`config.mk`:
```
export PLATFORM = ihp-sg13g2
export DESIGN_NAME = uop_queue
export DESIGN_NICKNAME = d
export VERILOG_FILES = /design/src/rtl/uop_pkg.sv /design/src/rtl/uop_queue_storage.sv /design/src/rtl/uop_queue.sv
export SDC_FILE = /design/constraint.sdc
export NUM_CORES = 2
export LEC_CHECK = 0
export BUFFER_PORTS_ARGS = -buffer_cell sg13g2_buf_2
export CAP_MARGIN = 20
export CORE_AREA = 20 20 449 452
export CTS_CLUSTER_DIAMETER = 40
export DETAILED_ROUTE_END_ITERATION = 6
export DIE_AREA = 0 0 469 472
export PLACE_DENSITY_LB_ADDON = 0.1
export SYNTH_ARGS = -nofsm -noshare
export SYNTH_HDL_FRONTEND = slang
export SYNTH_SLANG_ARGS = --single-unit
```
`constraint.sdc`:
```
create_clock -name clk_in -period 4 [get_ports clk_in]
set_clock_uncertainty 0.1 [all_clocks]
set_input_delay 0.2 -clock clk_in [delete_from_list [all_inputs] [get_ports clk_in]]
set_output_delay 0.2 -clock clk_in [all_outputs]
set_load 0.02 [all_outputs]
```
`src/rtl/uop_pkg.sv`:
```
// ----------------------------------------------------------------------------
// uop_pkg
//   Shared types for the decoded-uop queue sitting between the decoder and the
//   backend RAT.
//   - uop_insn     : one decoded uop as carried through the queue
//   - QUEUE_WIDTH  : enqueue/dequeue width (fixed at 2)
//   - uop_push_count() : number of uops a push valid vector represents
// ----------------------------------------------------------------------------
package uop_pkg;

    localparam int QUEUE_WIDTH = 2;

    typedef struct packed {
        logic [6:0]  opcode;
        logic [4:0]  rd;
        logic [4:0]  rs1;
        logic [4:0]  rs2;
        logic [31:0] imm;
        logic [9:0]  pc_lo;
    } uop_insn;

    // Slot1 may only be valid together with slot0; the lone-slot1 pattern
    // is treated as no push at all.
    function automatic logic [1:0] uop_push_count(input logic [1:0] valid);
        logic [1:0] n;
        case (valid)
            2'b01:   n = 2'd1;
            2'b11:   n = 2'd2;
            default: n = 2'd0;
        endcase
        return n;
    endfunction

endpackage

```
`src/rtl/uop_queue_storage.sv`:
```
// ----------------------------------------------------------------------------
// uop_queue_storage
//   DEPTH-entry array of uop_insn with two write ports and two asynchronous
//   read ports. The array contents are never reset.
// Ports
//   clk_in                  clock
//   we0_in/waddr0_in/wdata0_in   write port 0 (older uop of a push)
//   we1_in/waddr1_in/wdata1_in   write port 1 (younger uop of a push)
//   raddr0_in/rdata0_out    async read port 0
//   raddr1_in/rdata1_out    async read port 1
// ----------------------------------------------------------------------------
module uop_queue_storage
    import uop_pkg::*;
#(
    parameter int DEPTH = 16,
    localparam int PTR_W = $clog2(DEPTH)
) (
    input  logic             clk_in,
    input  logic             we0_in,
    input  logic [PTR_W-1:0] waddr0_in,
    input  uop_insn          wdata0_in,
    input  logic             we1_in,
    input  logic [PTR_W-1:0] waddr1_in,
    input  uop_insn          wdata1_in,
    input  logic [PTR_W-1:0] raddr0_in,
    input  logic [PTR_W-1:0] raddr1_in,
    output uop_insn          rdata0_out,
    output uop_insn          rdata1_out
);

    uop_insn mem_q [DEPTH];
    uop_insn mem_d [DEPTH];

    // The two write addresses are always tail and tail+1, so they never
    // collide; port order below is therefore irrelevant.
    always_comb begin
        mem_d = mem_q;
        if (we0_in) mem_d[waddr0_in] = wdata0_in;
        if (we1_in) mem_d[waddr1_in] = wdata1_in;
    end

    always_ff @(posedge clk_in) begin
        mem_q <= mem_d;
    end

    assign rdata0_out = mem_q[raddr0_in];
    assign rdata1_out = mem_q[raddr1_in];

endmodule

```
`src/rtl/uop_queue.sv`:
```
// ----------------------------------------------------------------------------
// uop_queue
//   2-wide in-order FIFO of decoded uops between decoder and RAT. Absorbs
//   rename stalls and is emptied by a backend flush.
// Ports
//   clk_in                clock
//   rst_in                synchronous active-high reset (highest priority)
//   flush_in              discard all entries at the next edge
//   enq_valid_in[1:0]     per-slot push valid (slot1 only with slot0)
//   enq_insn_in[1:0]      uops to push, slot0 older
//   enq_ready_out         at least two free entries
//   q_valid_out           at least one entry held
//   instr_valid_out[1:0]  {count>=2, count>=1}
//   instr_out[1:0]        [0]=mem[head], [1]=mem[head+1]
//   q_increment_ready_in  RAT consumes every valid presented slot
//   occupancy_out         current entry count
// ----------------------------------------------------------------------------
module uop_queue
    import uop_pkg::*;
#(
    parameter int DEPTH = 16,
    localparam int PTR_W = $clog2(DEPTH),
    localparam int CNT_W = PTR_W + 1
) (
    input  logic                         clk_in,
    input  logic                         rst_in,
    input  logic                         flush_in,
    input  logic [QUEUE_WIDTH-1:0]       enq_valid_in,
    input  uop_insn [QUEUE_WIDTH-1:0]    enq_insn_in,
    output logic                         enq_ready_out,
    output logic                         q_valid_out,
    output logic [QUEUE_WIDTH-1:0]       instr_valid_out,
    output uop_insn [QUEUE_WIDTH-1:0]    instr_out,
    input  logic                         q_increment_ready_in,
    output logic [CNT_W-1:0]             occupancy_out
);

    logic [PTR_W-1:0] head_q, head_d;
    logic [PTR_W-1:0] tail_q, tail_d;
    logic [CNT_W-1:0] count_q, count_d;

    logic [1:0]       enq_n;
    logic [1:0]       deq_n;
    logic             we0, we1;

    // Status is derived from registered count only; a same-cycle pop never
    // raises enq_ready, which keeps ready free of combinational paths.
    assign enq_ready_out      = (count_q <= CNT_W'(DEPTH - 2));
    assign q_valid_out        = (count_q != '0);
    assign instr_valid_out[0] = (count_q != '0);
    assign instr_valid_out[1] = (count_q >= CNT_W'(2));
    assign occupancy_out      = count_q;

    always_comb begin
        enq_n   = enq_ready_out ? uop_push_count(enq_valid_in) : 2'd0;
        deq_n   = '0;
        if (q_valid_out && q_increment_ready_in) begin
            deq_n = instr_valid_out[1] ? 2'd2 : 2'd1;
        end

        we0     = 1'b0;
        we1     = 1'b0;
        head_d  = head_q;
        tail_d  = tail_q;
        count_d = count_q;

        if (flush_in) begin
            head_d  = '0;
            tail_d  = '0;
            count_d = '0;
        end else begin
            we0     = (enq_n != 2'd0);
            we1     = (enq_n == 2'd2);
            head_d  = head_q + PTR_W'(deq_n);
            tail_d  = tail_q + PTR_W'(enq_n);
            count_d = count_q + CNT_W'(enq_n) - CNT_W'(deq_n);
        end
    end

    always_ff @(posedge clk_in) begin
        if (rst_in) begin
            head_q  <= '0;
            tail_q  <= '0;
            count_q <= '0;
        end else begin
            head_q  <= head_d;
            tail_q  <= tail_d;
            count_q <= count_d;
        end
    end

    // Pointer+1 wraps naturally at PTR_W bits, so a pair may straddle
    // entry DEPTH-1 -> 0 on both the write and read side.
    uop_queue_storage #(
        .DEPTH (DEPTH)
    ) u_storage (
        .clk_in     (clk_in),
        .we0_in     (we0),
        .waddr0_in  (tail_q),
        .wdata0_in  (enq_insn_in[0]),
        .we1_in     (we1),
        .waddr1_in  (tail_q + PTR_W'(1)),
        .wdata1_in  (enq_insn_in[1]),
        .raddr0_in  (head_q),
        .raddr1_in  (head_q + PTR_W'(1)),
        .rdata0_out (instr_out[0]),
        .rdata1_out (instr_out[1])
    );

    a_no_lone_slot1: assert property (@(posedge clk_in) disable iff (rst_in)
        enq_valid_in != 2'b10);

    a_count_bounded: assert property (@(posedge clk_in) disable iff (rst_in)
        count_q <= CNT_W'(DEPTH));

endmodule

```
# ---- Word level (Yosys, flattened, before mapping)
# Index checks and enable logic that the tools add are counted.
dict set report word_totals {
  elab_cells 146
  ff_bits 1037
  out_inout_bits 137
  in_bits 134
}
dict set report op_classes {
  magnitude_cmp 8
  n_addsub 6
  n_eq_ne 3
  reduce_logical 6
  mux 20
  bitwise 4
}
# cell n
set ops {}
lappend ops {{$bwmux 1024} 2}
lappend ops {{$mux 1024} 2}
lappend ops {{$bmux 64 s4} 2}
lappend ops {{$demux 64 s4} 2}
lappend ops {{$mux 64} 6}
lappend ops {{$ge 5x5->1 const B} 4}
lappend ops {{$not 4->5} 4}
lappend ops {{$lt 5x1->1 const B} 2}
lappend ops {{$add 4x1->4 const B} 2}
lappend ops {{$add 4x2->4} 2}
lappend ops {{$mux 2} 3}
lappend ops {{$add 5x2->5} 1}
lappend ops {{$ge 5x2->1 const B} 1}
lappend ops {{$le 5x4->1 const B} 1}
lappend ops {{$reduce_bool 5->1} 1}
lappend ops {{$sub 5x2->5} 1}
lappend ops {{$eq 2x2->1 const B} 2}
lappend ops {{$pmux 2 s2} 1}
lappend ops {{$logic_and 1x1->1} 3}
lappend ops {{$eq 2x1->1 const B} 1}
lappend ops {{$mux 1} 2}
lappend ops {{$reduce_bool 2->1} 1}
lappend ops {{$reduce_or 2->1} 1}

# ---- Depth between registers and ports, before layout
dict set report logic_depth {
  word_depth 9
  depth_mapped 12
  mapped_depth_nobuf 6
}

# ---- Modules after synthesis
# Synthesis repeated with hierarchy kept, for this count alone.
dict set report hier_totals {
  hier_cells 4806
  area_unflattened_um2 120268.6
}
# module seq_area_each_um2 area_per_inst_um2 instances cells_per_inst
set by_module_without_submodules {}
lappend by_module_without_submodules {uop_queue_storage 50164.5 118679.3 1 4697}
lappend by_module_without_submodules {uop_queue 636.9 1589.3 1 109}

# ---- Worst setup path before layout
# Ideal clock, no wire load.
dict set report synth_timing {
  path_kind {register to register}
  startpoint {reg count_q[2], in the netlist occupancy_out[2]}
  endpoint {reg u_storage.mem_q[590] in the netlist's numbering}
  stages_incl_launch_ff 12
  path_slack_ns 2.443
  path_buffers 6
  setup_ns 0.122
  t_arrival_ns 1.335
  period_less_slack_ns 1.557
  cell_sequence {dfrbpq_1 > buf_16 > and4_2 > buf_8 > buf_16 > nor3_2 > buf_8 > and2_2 > buf_8 > buf_16 > mux2_1 > mux2_1}
}
dict set report synth_between {
  elab_chain_cells 7
  elab_cells_between_ends 9
  cone_classes {1 x order compare; 1 x eq/ne; 6 x mux; 1 x reduce/logical}
}
# item line
set synth_rtl {}
lappend synth_rtl {{start, declared} uop_queue.sv:40} ;# logic [CNT_W-1:0] count_q, count_d;
lappend synth_rtl {{start signal, assigned} uop_queue.sv:88} ;# count_q <= count_d;
lappend synth_rtl {{$le 5x4->1 (*)} uop_queue.sv:48} ;# assign enq_ready_out = (count_q <= CNT_W'(DEPTH - 2));
lappend synth_rtl {{$mux 2 (*)} uop_queue.sv:55} ;# enq_n = enq_ready_out ? uop_push_count(enq_valid_in) : 2'd0;
lappend synth_rtl {{$reduce_bool 2->1} uop_queue.sv:72} ;# we0 = (enq_n != 2'd0);
lappend synth_rtl {{$mux 1} uop_queue.sv:67} ;# if (flush_in) begin
lappend synth_rtl {{$mux 1024} uop_queue_storage.sv:38} ;# if (we0_in) mem_d[waddr0_in] = wdata0_in;
lappend synth_rtl {{$bwmux 1024} uop_queue_storage.sv:39} ;# if (we1_in) mem_d[waddr1_in] = wdata1_in;
lappend synth_rtl {{$mux 1024 (*)} uop_queue_storage.sv:39}
lappend synth_rtl {{end signal, assigned} uop_queue_storage.sv:43} ;# mem_q <= mem_d;
lappend synth_rtl {{end, declared} uop_queue_storage.sv:31} ;# uop_insn mem_q [DEPTH];
# Mark *: on every way between the ends. The rest lies on a longest branch, timed or not.
# A chain may end at the register's enable or synchronous reset.

==> impl_results.rst <==
.. list-table::
   :header-rows: 1

   * - Metric
     - Value
   * - Outcome
     - finished with violations
   * - Violations in the final reports
     - fanout limit
   * - Hold violation total from the final report
     - 0
   * - Clock buffers created by TritonCTS
     - 269
   * - Maximum number of pins on one net before global-route repair
     - 17
   * - Path type of the worst min-delay path
     - flip-flop to flip-flop
   * - Length in cells of the worst reg-to-reg path
     - 9
   * - Combinational group share of total power
     - 0.071
   * - Placed wire-length estimate
     - 261,000 µm
   * - Register clock-pin slew on the reported worst setup and hold paths
     - 20 ps
   * - Syn. warnings
     - 1
   * - Simple-gate share of the synthesized area
     - 0.116
   * - Synthesized instance count
     - 6,072
   * - Maximum level of the CTS H-tree
     - 5
   * - DIE WIDTH
     - 469 µm
   * - Cell depth of the worst min-delay path
     - 2
   * - Cell accounting for the most synthesized area
     - sg13g2_dfrbpq_1
   * - Combined area of all synthesized cells
     - 0.119 mm²
   * - Clock root cell
     - sg13g2_buf_16
   * - Net load switching power
     - 6.56 mW
   * - Clock tree sinks
     - 1,037
   * - Remaining routing DRC violations
     - 0
   * - Clock period minus final worst setup slack
     - 3690 ps
   * - Average wire per cell in the routed design
     - 43.5 µm
   * - Fraction of the yosys area taken by sequential cells
     - 0.429
   * - Number of buffers added on ports
     - 270
   * - Compound-gate portion of the synthesized area
     - 0.151
   * - Placeable Area
     - 0.183 mm²
   * - Synth top area share
     - 0.429
   * - Starting utilization of the core area
     - 0.648
   * - Non-filler instance count after layout
     - 8,073
   * - Total power
     - 34.9 mW
   * - Switching power as a share of total power
     - 0.188
   * - Signed area change from the synthesized netlist to the final layout
     - 17.8%
   * - Cells resized by post-CTS repair
     - 0
   * - Total number of placement rows
     - 113
   * - Height of the die
     - 472 µm
   * - Fraction of final layout cells with drive strength greater than 1
     - 0.100
   * - TritonCTS clock tree
     - built
   * - Io pins
     - 271
   * - Setup tns final
     - 0 ps
   * - Clock power share
     - 0.473
   * - Final Max Slew Viols
     - 0
   * - Max-cap check violation count
     - 0
   * - Pwr per Cell Area
     - 250 mW/mm²
   * - Number of global-route vias before repair
     - 56.4k
   * - Vias after detailed routing
     - 60.2k
   * - Largest family of logic cells by synthesized area
     - multiplexers
   * - Critical path fanouts, max
     - 8
   * - Floorplan die area
     - 0.221 mm²
   * - Relative slew slack
     - 0.475
   * - Global-route congestion overflow total
     - 0
   * - Tap Cells
     - 0
   * - Number of antenna violations at the first check in global routing
     - 6
   * - Critical path type
     - flip-flop to output port
   * - Multiplexer area fraction after synthesis
     - 0.177
   * - Fmax
     - 271 MHz
   * - Number of max-fanout violations in the final report
     - 1
   * - Number of register bits inferred by synthesis
     - 1,037
   * - Leakage power
     - 3820 nW
   * - Per-instance average area after synthesis
     - 19.5 µm²
   * - Internal power component
     - 28.3 mW
   * - Measured slew at the worst slew-check pin
     - 1320 ps
   * - Antenna-violating nets left
     - 0
   * - Clock insertion delay at the later pin of the skew report
     - 430 ps
   * - Commonest cells post-synth
     - sg13g2_nand2_1, sg13g2_dfrbpq_1, sg13g2_a22oi_1, sg13g2_mux4_1, sg13g2_a21oi_1
   * - Endpoint arrival time on the critical path
     - 3390 ps
   * - Number of detailed-routing iterations run before antenna repair
     - 6
   * - Endpoint required time on the critical path
     - 3700 ps
   * - Part of the power in registers
     - 0.456
   * - Global placement routability congestion
     - 0.552
   * - Number of distinct library cell variants in the gate-level netlist after synthesis
     - 37
   * - Crit. End Element
     - output port
   * - Mean number of vias per cell
     - 7.46
   * - Clock buffer depth
     - 4
   * - Dominant cells by area after synthesis
     - sg13g2_dfrbpq_1, sg13g2_mux4_1, sg13g2_a22oi_1, sg13g2_nand2_1, sg13g2_buf_8
   * - Setup-violating endpoint count in the final report
     - 0
   * - Fraction of synthesized cell area in xor and xnor cells
     - 0.00159
   * - GRT Resource Usage Total
     - 0.198
   * - Routed wire length
     - 351,000 µm
   * - Number of inserted diodes
     - 0
   * - Cell with the most instances after synthesis
     - sg13g2_nand2_1
   * - Peak ir drop on the vdd network
     - 10.8 mV
   * - Global-route wire length before repair
     - 495,000 µm
   * - Unrepaired setup endpoints after global routing
     - false
   * - Nets@finish
     - 8,030
   * - Portion of the clock cycle consumed by the worst path in the final layout
     - 0.924
   * - Violation count after the first detailed-route iteration
     - 6,130
   * - Most frequently used flop master after synthesis
     - sg13g2_dfrbpq_1
   * - Number of cells after detailed placement
     - 7,448
   * - Startpoint class of the critical path
     - flip-flop
## cell usage in the layout, fill, tap and decap left out, types with 20 or more instances in the layout
| cell | instances |
|---|---|
| sg13g2_nand2_1 | 1479 |
| sg13g2_dlygate4sd3_1 | 177 |
| sg13g2_dfrbpq_1 | 1037 |
| sg13g2_nor3_1 | 20 |
| sg13g2_a22oi_1 | 999 |
| sg13g2_nor2b_1 | 29 |
| sg13g2_inv_1 | 104 |
| sg13g2_inv_2 | 42 |
| sg13g2_mux4_1 | 496 |
| sg13g2_nor2_1 | 87 |
| sg13g2_nand3_1 | 27 |
| sg13g2_a21oi_2 | 36 |
| sg13g2_mux2_1 | 115 |
| sg13g2_a221oi_1 | 213 |
| sg13g2_buf_1 | 920 |
| sg13g2_inv_4 | 29 |
| sg13g2_o21ai_1 | 20 |
| sg13g2_buf_2 | 319 |
| sg13g2_buf_16 | 304 |
| sg13g2_and2_1 | 116 |
| sg13g2_tiehi | 1037 |
| sg13g2_buf_8 | 39 |
| sg13g2_a21oi_1 | 361 |
## path summary, 6_finish.rpt
check	start	endpoint	slack (ps)
worst max-delay path	head_q[1]	instr_out[35]	310
worst max register to register	tail_q[0]	u_storage.mem_q[276]	660
worst min register to register	u_storage.mem_q[619]	u_storage.mem_q[619]	200
worst min-delay path	u_storage.mem_q[619]	u_storage.mem_q[619]	200
## final cells by class
class                           count  area (µm²)
Sequential cell                  1037       50800
Inverter                           70         383
Fill cell                        7279       43500
Clock inverter                    105         804
Multi-Input combinational cell   4057       52800
Tie cell                         1037        7530
Timing Repair Buffer             1424       12600
Clock buffer                      343       14700
## critical path: stages (launching register included)
cell and delay (ps):
sg13g2_dfrbpq_1 230, sg13g2_buf_1 260, sg13g2_buf_1 270, sg13g2_buf_1 350, sg13g2_buf_1 300, sg13g2_buf_1 270
sg13g2_buf_1 290, sg13g2_buf_1 340, sg13g2_mux4_1 320, sg13g2_a22oi_1 110, sg13g2_nand2_1 100, sg13g2_buf_2 120
## cells by family (layout without fill, tap and decap cells)
family / Yosys count / count (layout)
multiplexers: 611 / 611
buffers and inverters: 977 / 1942
XOR/XNOR: 13 / 13
flip-flops: 1037 / 1037
other: 1 / 1037
AO/OA/AOI/OAI: 1630 / 1630
AND/OR/NAND/NOR: 1803 / 1803
## repair_timing
action	in CTS	in global routing
hold buffers	177	0
endpoints found under the hold margin	709	0
setup buffers	0	0
## per-stage QoR
| step | utilization | setup slack [ps] | area (µm²) | hold WS, ps |
|---|---|---|---|---|
| 6_report | 0.763 | 305 | 140000 | 197 |
| 5_1_grt | 0.763 | 145 | 140000 | 172 |
| 4_1_cts | 0.763 | 320 | 140000 | 153 |
| 3_5_place_dp | 0.662 | 892 | 121000 | 190 |
| 3_3_place_gp | 0.662 | 983 | 121000 | 186 |
| 2_1_floorplan | - | 2440 | 126000 | 173 |
## flip-flops by register name, summed over array words and instances, names as in the netlist
signal           count
head_q               4
occupancy_out        5
tail_q               4
u_storage.mem_q   1024
## layer usage
metal,track usage,vias to the layer above,routed length (µm)
Metal1,-,26614,-
Metal2,0.458,28689,151000
Metal3,0.315,4665,156000
Metal4,0.0278,235,40200
Metal5,0.00582,-,3940
## power groups by stage
stage                     sequential (mW)  clock (mW)  combinational (mW)
after floorplan                      15.7           0                1.74
after global placement               15.9           0                2.24
after detailed placement             16.0           0                2.30
after CTS                            15.9        16.4                2.42
after global routing                 16.0        16.9                2.67
final                                15.9        16.5                2.48
No activity file was read; power rests on OpenSTA's default activity.
